<file path="config.mk">
export PLATFORM = ihp-sg13g2
export DESIGN_NAME = sysref_edge_monitor
export DESIGN_NICKNAME = d
export VERILOG_FILES = /design/src/rtl/sysref_edge_monitor.sv
export SDC_FILE = /design/constraint.sdc
export NUM_CORES = 1
export LEC_CHECK = 0
export ABC_AREA = 0
export BUFFER_PORTS_ARGS = -buffer_cell sg13g2_buf_2
export CAP_MARGIN = 25
export CORE_AREA = 18 18 165 168
export DETAILED_ROUTE_END_ITERATION = 10
export DIE_AREA = 0 0 183 186
export GPL_TIMING_DRIVEN = 0
export HOLD_SLACK_MARGIN = 0.02
export PLACE_DENSITY = 0.79
export SYNTH_ARGS = -nofsm -noshare
export SYNTH_HDL_FRONTEND = slang
export SYNTH_SLANG_ARGS = --single-unit
</file>
<file path="constraint.sdc">
create_clock -name pl_clk -period 3.4 [get_ports pl_clk]
set_input_delay 0.68 -clock pl_clk [delete_from_list [all_inputs] [get_ports pl_clk]]
set_output_delay 0.68 -clock pl_clk [all_outputs]
set_load 0.02 [all_outputs]
</file>
<file path="src/rtl/sysref_edge_monitor.sv">
// SYSREF rising-edge monitor: aligned strobe, period measurement, lock tracking,
// and sticky period-error / loss-of-SYSREF status, all in the pl_clk domain.
module sysref_edge_monitor #(
  parameter int unsigned PERIOD_W   = 16,
  parameter int unsigned LOCK_COUNT = 4,
  parameter int unsigned TOL        = 1
) (
  input  logic                pl_clk,
  input  logic                reset_n,
  input  logic                sysref_in,
  input  logic                enable,
  input  logic                clear,
  output logic                sysref_pulse,
  output logic                locked,
  output logic [PERIOD_W-1:0] period,
  output logic                period_err,
  output logic                lost,
  output logic [15:0]         edge_count
);

  localparam int unsigned MATCH_W = $clog2(LOCK_COUNT + 1);
  localparam int unsigned EC_W    = 16;

  typedef enum logic [1:0] {
    IDLE,
    WAIT_FIRST,
    MEASURE,
    LOCKED
  } state_t;

  state_t               state, state_nx;
  logic                 sysref_d;
  logic [PERIOD_W-1:0]  cnt;
  logic [PERIOD_W-1:0]  ref_period, ref_period_nx;
  logic [MATCH_W-1:0]   match_cnt, match_cnt_nx;
  logic [MATCH_W-1:0]   match_inc_c;
  logic [PERIOD_W-1:0]  period_nx;
  logic                 period_err_nx, lost_nx, locked_nx;
  logic                 edge_c, accept_c, cnt_sat_c, timeout_c;
  logic                 ref_ok_c, period_ok_c;

  // Absolute difference without sign wrap: larger minus smaller.
  function automatic logic [PERIOD_W-1:0] abs_diff(input logic [PERIOD_W-1:0] a,
                                                   input logic [PERIOD_W-1:0] b);
    return (a > b) ? (a - b) : (b - a);
  endfunction

  assign edge_c      = sysref_in & ~sysref_d & enable;
  assign accept_c    = edge_c & ~clear & (state != IDLE);
  assign cnt_sat_c   = &cnt;
  assign timeout_c   = ({1'b0, cnt} == {period, 1'b0});
  assign match_inc_c = match_cnt + MATCH_W'(1);
  assign ref_ok_c    = ~cnt_sat_c & (abs_diff(cnt, ref_period) <= PERIOD_W'(TOL));
  assign period_ok_c = ~cnt_sat_c & (abs_diff(cnt, period) <= PERIOD_W'(TOL));

  // State register
  always_ff @(posedge pl_clk or negedge reset_n) begin
    if (!reset_n) state <= IDLE;
    else          state <= state_nx;
  end

  // Next-state and status decisions; enable outranks clear, clear outranks edges
  always_comb begin
    state_nx      = state;
    ref_period_nx = ref_period;
    match_cnt_nx  = match_cnt;
    period_nx     = period;
    period_err_nx = period_err;
    lost_nx       = lost;

    if (clear) begin
      match_cnt_nx  = '0;
      period_err_nx = 1'b0;
      lost_nx       = 1'b0;
    end

    if (!enable) begin
      state_nx = IDLE;
    end else if (clear) begin
      state_nx = WAIT_FIRST;
    end else begin
      unique case (state)
        IDLE: state_nx = WAIT_FIRST;
        WAIT_FIRST: begin
          if (edge_c) begin
            state_nx     = MEASURE;
            match_cnt_nx = '0;
          end
        end
        MEASURE: begin
          if (edge_c) begin
            if (match_cnt == '0) begin
              ref_period_nx = cnt;
              match_cnt_nx  = MATCH_W'(1);
            end else if (ref_ok_c) begin
              match_cnt_nx = match_inc_c;
              if (match_inc_c == MATCH_W'(LOCK_COUNT)) begin
                state_nx  = LOCKED;
                period_nx = ref_period;
              end
            end else begin
              ref_period_nx = cnt;
              match_cnt_nx  = MATCH_W'(1);
            end
          end
        end
        LOCKED: begin
          if (edge_c) begin
            if (!period_ok_c) begin
              period_err_nx = 1'b1;
              state_nx      = MEASURE;
              ref_period_nx = cnt;
              match_cnt_nx  = MATCH_W'(1);
            end
          end else if (timeout_c) begin
            lost_nx  = 1'b1;
            state_nx = WAIT_FIRST;
          end
        end
        default: state_nx = IDLE;
      endcase
    end

    locked_nx = (state_nx == LOCKED);
  end

  // Datapath and registered outputs
  always_ff @(posedge pl_clk or negedge reset_n) begin
    if (!reset_n) begin
      sysref_d     <= 1'b0;
      cnt          <= '0;
      ref_period   <= '0;
      match_cnt    <= '0;
      sysref_pulse <= 1'b0;
      locked       <= 1'b0;
      period       <= '0;
      period_err   <= 1'b0;
      lost         <= 1'b0;
      edge_count   <= '0;
    end else begin
      sysref_d     <= sysref_in;
      ref_period   <= ref_period_nx;
      match_cnt    <= match_cnt_nx;
      sysref_pulse <= accept_c;
      locked       <= locked_nx;
      period       <= period_nx;
      period_err   <= period_err_nx;
      lost         <= lost_nx;
      if (edge_c)         cnt <= PERIOD_W'(1);
      else if (!cnt_sat_c) cnt <= cnt + PERIOD_W'(1);
      if (clear)         edge_count <= '0;
      else if (accept_c) edge_count <= edge_count + EC_W'(1);
    end
  end

endmodule

</file>
==> results of run 1 <==
[critical path, cell delays in order (launching register included)]
cell,delay (ns)
dfrbpq_1,0.17
buf_2,0.08
buf_1,0.17
xor2_1,0.25
nor4_2,0.18
nand4_1,0.15
buf_4,0.12
and2_1,0.08
a22oi_1,0.08
buf_4,0.13
buf_16,0.08
buf_2,0.13
mux2_1,0.19
xor2_1,0.10
nand4_1,0.18
nor4_2,0.23
buf_1,0.12
a221oi_1,0.07
buf_2,0.16
buf_2,0.12
buf_1,0.15
nand2_1,0.07
o21ai_1,0.07
[through the flow]
step / utilization [%] / setup slack [ns]
after global placement: 64.8 / 0.276
after floorplan: - / 0.878
final: 72.7 / 0.168
after CTS: 71.2 / 0.0118
after detailed placement: 66.9 / -0.407
after global routing: 72.7 / -0.00220
[cell families after synthesis]
logic type,Yosys count,synth area share (%)
flops,74,26.6
compound gates,226,17.7
xor+xnor,91,9.69
buf+inv,149,9.88
mux,29,3.86
simple gates,494,32.3
[repair_timing]
action                                 CTS  global route
setup buffers                           12            34
gates resized for setup                 10            20
pin swaps                                8            22
setup endpoints to repair               30            19
cloned                                   0             0
endpoints found under the hold margin    0             0
[layout by cell type, fill, tap and decap left out, types with 40 or more instances in the layout]
master      n
buf_2      86
nor2b_1    43
nor3_1     68
nand2_1    82
buf_1     130
o21ai_1    85
a221oi_1   45
dfrbpq_1   74
nand2b_1   43
xnor2_1    51
xor2_1     40
inv_1      59
a21oi_1    56
nor2_1    110
[metal layers]
layer	GRT usage [%]	vias to the layer above	share of wire [%]
Metal2	33.0	3921	47
Metal1	-	4058	-
Metal3	21.7	441	45
Metal4	0.633	14	7.6
Metal5	0	-	0.40
[registers in the layout (all words and copies together) (netlist names)]
| register | count |
|---|---|
| cnt | 16 |
| edge_count | 16 |
| period | 16 |
| ref_period | 16 |
| match_cnt | 3 |
| state | 2 |
| locked | 1 |
| lost | 1 |
| period_err | 1 |
| sysref_d | 1 |
| sysref_pulse | 1 |
[layout make-up]
class	count	area, um2	area share (%)
multi-input combinational	840	8740	55.7
sequential	74	3630	23.1
timing repair buffer	147	1200	7.67
buffer	95	1050	6.70
clock buffer	17	749	4.77
inverter	54	296	1.88
clock inverter	6	32.7	0.208
[power breakdown]
part           total (mW)  switching, mW  internal (mW)
sequential           1.26        0.00980           1.25
clock                1.02          0.314          0.709
combinational        2.51           1.40           1.11
total                4.79           1.72           3.07
[how the worst max path moves through the flow]
| stage | startpoint | to | depth (start not counted) |
|---|---|---|---|
| 2_1_floorplan | period[10] | ref_period[10] | 16 |
| 3_3_place_gp | period[14] | period_err | 13 |
| 3_5_place_dp | cnt[12] | ref_period[9] | 20 |
| 4_1_cts | ref_period[14] | period[8] | 21 |
| 5_1_grt | period[1] | ref_period[10] | 23 |
| 6_report | ref_period[6] | ref_period[9] | 22 |
==> results.md, run 1 <==
* Max Cap Viol at 0
* Vias per cell at slightly below 7
* Most numerous cell in the Yosys netlist: nor2_1
* # IOs at 41
* WHS Path Cells at 2
* Crit path required time at between 3 and 4 ns
* GRT Util Overall at around 13%
* Global placement routability congestion at 0.519
* CP Class: flop to flop
* Worst Hold Class: flop to flop
* Mapped Cells at 1063
* DR iter-0 viols at just under 800
* Synth Register Bits at 74
* Drc violations at 0
* Power Total at approximately 4.8 mW
* Layout Skew at 0.00769 ns
* Cell variety after synth at 36
* First-pass GRT wire length at ~53 mm
* Metal3 wire length at ~15 mm
* Outcome: finished, violations left
* Global route overflow at 0
* Drt first pass iters at 5
* Port Buffer Count at 39
* Die W at 183 um
* Flop-to-flop setup slack at 0.17 ns
* Setup crit start kind: flop
* Die area at between 30000 and 40000 um2
* Skew-Pair Late Insertion Delay at roughly 0.3 ns
* HPWL Detailed at ~26 mm
* Wire per inst at 27.7 um
* Final Hold Fails at 0
* Area delta synth->final at 15.2%
* PwrDens at 305 nW/um2
* Sequential cell area fraction in the yosys report at a little over a quarter
* Fin. max-slew vios at 0
* Top FF cell, synth: dfrbpq_1
* Post-synth top cells: nor2_1 (110), o21ai_1 (85), nand2_1 (82)
* Longest Clk Path Bufs at 2
* Worst R2R Path Depth at 22
* DP Area at around 14000 um2
* Syn nets at 1068
* Pins over their fanout limit at 1
* CTS sink count at 74
* Hold buffers post-CTS at 0
* Minimum clock period at between 3 and 4 ns
* Sink of the worst hold path: lost
* Placed insts at around 1200
* Fmax at just over 0.3 GHz
* Reg-to-reg startpoint: ref_period[6]
* Fillers at around 1100
* Total Wirelength at 34.2 mm
* Clk slew on worst S/H paths at roughly 0.03 ns
* Area leader, netlist: dfrbpq_1
* Syn Area/Cell at 12.8 um2
* Static Leak at around 460 nW
* Setup violations, final at 0
* Std cell rows at 39
* Endpoint class of the critical path: flop
* Number of synthesis warnings at 1
* Vias in the first global route at 8021
* Wire length on Metal2 at around 16 mm
* Antenna-violating nets left at 0
* Die Y at around 190 um
* Post-synth top area share at about a quarter
* CTS tree: built
* Pin count of the biggest net entering global routing at 17
* Well tap count at 0
* Starting Density at 63.1%
* Post-Syn Area at roughly 14000 um2
* Initial antenna violation count at 0
* Synth top area cells: dfrbpq_1 (27%), nor2_1 (5.9%), o21ai_1 (5.7%), xnor2_1 (5.4%), a221oi_1 (4.8%)
* Post-Route Setup TNS at 0 ns
* HP Start: lost
* Final cell count without fillers at between 1000 and 1500
* CTS Buf Count at 17
* Diodes inserted at 0
* Failing checks: fanout limit
* Metal4 WL at roughly 2.6 mm
* Worst Tran Pin Value at 0.585 ns
* H-tree Lvls at 4
* Slew HR at about 77%
* Vias at about 8400
* Top fanout value on the critical path at 8
* Core ar. at roughly 22000 um2
* Fin crit share at approximately 95%
* Root Buffer: buf_8
* Max VDD drop at approximately 5.5 mV
* RR Endpoint: ref_period[9]
* Design Area, Final at 15700 um2
* Critical Path AT at between 3 and 4 ns
* NumNets Final at roughly 1200
* Hold Slack at ~0.32 ns
* Share of cells above drive strength 1 at approximately 12%
Power figures use the tool's default switching activity.
==> run 2: changes to the inputs <==
==> config.mk (replaced) <==
export PLATFORM = ihp-sg13g2
export DESIGN_NAME = sysref_edge_monitor
export DESIGN_NICKNAME = d
export VERILOG_FILES = /design/src/rtl/sysref_edge_monitor.sv
export SDC_FILE = /design/constraint.sdc
export NUM_CORES = 1
export LEC_CHECK = 0
export ABC_AREA = 1
export BUFFER_PORTS_ARGS = -buffer_cell sg13g2_buf_2
export CAP_MARGIN = 25
export CORE_AREA = 18 18 159 162
export DETAILED_ROUTE_END_ITERATION = 10
export DIE_AREA = 0 0 177 180
export GPL_TIMING_DRIVEN = 0
export HOLD_SLACK_MARGIN = 0.02
export PLACE_DENSITY = 0.78
export SYNTH_ARGS = -nofsm -noshare
export SYNTH_HDL_FRONTEND = slang
export SYNTH_SLANG_ARGS = --single-unit
==> results.md, run 2 <==
* Outcome: finished, violations left
* Failing checks: fanout limit
* Top FF cell, synth: dfrbpq_1
* Crit path top cell by count: nand2_2
* H-tree Lvls at 4 (unchanged)
* Post-Syn Area at 12200 um2 (-10%)
* Initial antenna violation count at 0 (unchanged)
* Unrepaired setup endpoints after global routing: false
* Number of synthesis warnings at 1 (unchanged)
* CTS Buf Count at 17 (unchanged)
* Layout Skew at 0.00853 ns (+0.000842 ns)
* Setup crit start kind: flop
* Most crowded layer after global routing: Metal2
* Clk slew on worst S/H paths at 0.03 ns (about the same)
* Most numerous cell in the Yosys netlist: nand2_1
* Mapped Cells at 1038 (-2.4%)
* Area leader, netlist: dfrbpq_1
* Antenna-violating nets left at 0 (unchanged)
* Vias at 6747 (-20%)
* CTS tree: built
* Worst Hold Class: flop to flop
* Post-synth top area share at 29.7% (+3.1 points)
* Setup violations, final at 0 (unchanged)
* Port Buffer Count at 40 (+2.6%)
* Max Cap Viol at 0 (unchanged)
* Worst Tran Pin Value at 0.266 ns (-0.319 ns)
* Sequential cell area fraction in the yosys report at 29.7% (+3.1 points)
* Die area at 31900 um2 (-6.4%)
* Fin crit share at 90.1% (-5.0 points)
* Starting Density at 62.2% (-0.99 points)
* Skew-Pair Late Insertion Delay at 0.29 ns (about the same)
* Share of cells above drive strength 1 at 21.6% (+9.3 points)
* Largest stage delay on the critical path at 0.19 ns (-0.06 ns)
* Drt first pass iters at 5 (unchanged)
* Global route overflow at 0 (unchanged)
* Hold Slack at 0.290 ns (-0.0332 ns)
* Metal2 usage at 28.6% (-4.4 points)
* Syn nets at 1043 (-2.3%)
* Most frequent cells in the layout: nand2_1 (214), inv_1 (146), nor2_1 (84), nand2_2 (84), o21ai_1 (82)
* Static Leak at 458 nW (about the same)
* Main combinational cell family by area after synthesis: simple AND/OR/NAND/NOR gates
* RR Endpoint: ref_period[6]
* Endpoint class of the critical path: flop
* Power Total at 4.27 mW (-11%)
* CTS sink count at 74 (unchanged)
* HP Start: ref_period[8]
* Die W at 177 um (-3.3%)
* Critical Path AT at 3.23 ns (-0.17 ns)
* Total Wirelength at 25.4 mm (-26%)
* Core ar. at 19700 um2 (-8.9%)
* Worst R2R Path Depth at 31 (+41%)
* PwrDens at 314 nW/um2 (+2.7%)
* Metal3 Track Usage GR at 16.2% (-5.6 points)
* Area delta synth->final at 11.5%
* Longest Clk Path Bufs at 2 (unchanged)
* Synth Register Bits at 74 (unchanged)
* Compound-cell area share of the yosys netlist at 13.2% (-4.5 points)
* Root Buffer: buf_8
* Post-synth top cells: nand2_1 (214), inv_1 (140), nand2_2 (84), nor2_1 (84), o21ai_1 (82)
* Synth top area cells: dfrbpq_1 (30%), nand2_1 (13%), nand2_2 (7.5%), inv_1 (6.2%), o21ai_1 (6.1%)
* CP Buf/Inv Count at 10 (unchanged)
* GRT Util Overall at 10.9% (-2.5 points)
* Final cell count without fillers at 1135 (-7.9%)
* Well tap count at 0 (unchanged)
* XOR/XNOR share of the synthesized area at 3.21% (-6.5 points)
* HPWL Detailed at 20.8 mm (-21%)
* Max VDD drop at 6.62 mV (+20%)
* Wire per inst at 22.4 um (-19%)
* Crit path required time at 3.57 ns (about the same)
* GR Util Metal4 at 0.193% (-0.44 points)
* Worst path slowest cell: dfrbpq_1
* # IOs at 41 (unchanged)
* Std cell rows at 37 (-5.1%)
* Drc violations at 0 (unchanged)
* Hold buffers post-CTS at 0 (unchanged)
* Minimum clock period at 3.06 ns (-0.170 ns)
* Top fanout value on the critical path at 8 (unchanged)
* Simple-Gate Fraction of Synth Area at 40.2% (+8.0 points)
* Placed insts at 1110 (-4.6%)
* Pin count of the biggest net entering global routing at 17 (unchanged)
* Die Y at 180 um (-3.2%)
* NumNets Final at 1136 (-7.9%)
* Flop-to-flop setup slack at 0.34 ns (+0.17 ns)
* Vias in the first global route at 6592 (-18%)
* Pins over their fanout limit at 1 (unchanged)
* Syn Area/Cell at 11.8 um2 (-8.1%)
* Cell variety after synth at 36 (unchanged)
* Global placement routability congestion at 0.479 (-7.7%)
* Final Hold Fails at 0 (unchanged)
* Fmax at 0.327 GHz (+5.5%)
* Vias per cell at 5.94 (-13%)
* Slew HR at 89.4% (+13 points)
* Reg-to-reg startpoint: cnt[8]
* Cell family with most CP delay: simple AND/OR/NAND/NOR gates
* Commonest non-fill, non-tap cell in the layout: nand2_1
* Diodes inserted at 0 (unchanged)
* DR iter-0 viols at 489 (-37%)
* Fin. max-slew vios at 0 (unchanged)
* Multiplexer area fraction after synthesis at 0% (-3.9 points)
* Sink of the worst hold path: ref_period[8]
* Post-Route Setup TNS at 0 ns (unchanged)
* CP Class: flop to flop
* WHS Path Cells at 2 (unchanged)
* First-pass GRT wire length at 40.9 mm (-22%)
run 2: changes by cell type after synthesis, sizes merged, moves of 35 or more:
| cell | delta |
|---|---|
| nor2b | -35 |
| inv | +111 |
| buf | -59 |
| nor3 | -53 |
| xor2 | -35 |
| a221oi | -39 |
| nand2 | +216 |
| nand3 | +50 |
run 2: area by class of cell:
| type | instances | area, um2 |
|---|---|---|
| Inverter | 165 | 1010 |
| Sequential cell | 74 | 3630 |
| Clock inverter | 6 | 32.7 |
| Fill cell | 1056 | 6040 |
| Multi-Input combinational cell | 763 | 6920 |
| Clock buffer | 17 | 749 |
| Timing Repair Buffer | 74 | 621 |
| Buffer | 36 | 666 |
run 2: worst max-delay path by stage:
stage               cells after the start        endpoint      start
CTS                                    29   ref_period[6]     cnt[8]
floorplan                              30  ref_period[11]  period[3]
detailed placement                     32   ref_period[7]     cnt[8]
finish                                 31   ref_period[6]     cnt[8]
global placement                       26  ref_period[10]    cnt[11]
global route                           28       period[3]     cnt[8]
run 2: routing by layer:
layer,up-vias,wire length (um)
Metal2,2996,13500
Metal4,6,1450
Metal1,3509,-
Metal3,236,10400
Metal5,-,38
run 2: worst min-delay path, cell delays in order, from the launching register on:
cell and delay [ns]:
dfrbpq_1 0.18, nand2_2 0.04, nand2_2 0.04
run 2: through the flow:
| stage | setup slack [ns] | instance area, um2 | util (%) |
|---|---|---|---|
| finish | 0.338 | 13600 | 69.3 |
| detailed placement | -0.0134 | 12800 | 65.2 |
| global placement | 0.789 | 12600 | 64.0 |
| global route | 0.0703 | 13600 | 69.3 |
| floorplan | 1.14 | 12200 | - |
| CTS | 0.0102 | 13600 | 69.2 |
run 2: kinds of logic (layout without fill, tap and decap cells):
group | count (synthesis) | count (layout)
AO/OA/AOI/OAI | 168 | 168
flip-flops | 74 | 74
AND/OR/NAND/NOR | 568 | 568
buffers and inverters | 201 | 298
XOR/XNOR | 27 | 27
run 2: what timing repair did:
item | 4_1_cts | 5_1_grt
setup buffers | 0 | 2
setup endpoints to repair | 8 | 24
gates resized for setup | 1 | 5
pin swaps | 0 | 2
run 2: power by group:
part           total, mW  switching, mW  internal [mW]
logic               2.02           1.18          0.837
clock network       1.01          0.300          0.708
registers           1.25         0.0167           1.23
total               4.27           1.50           2.78
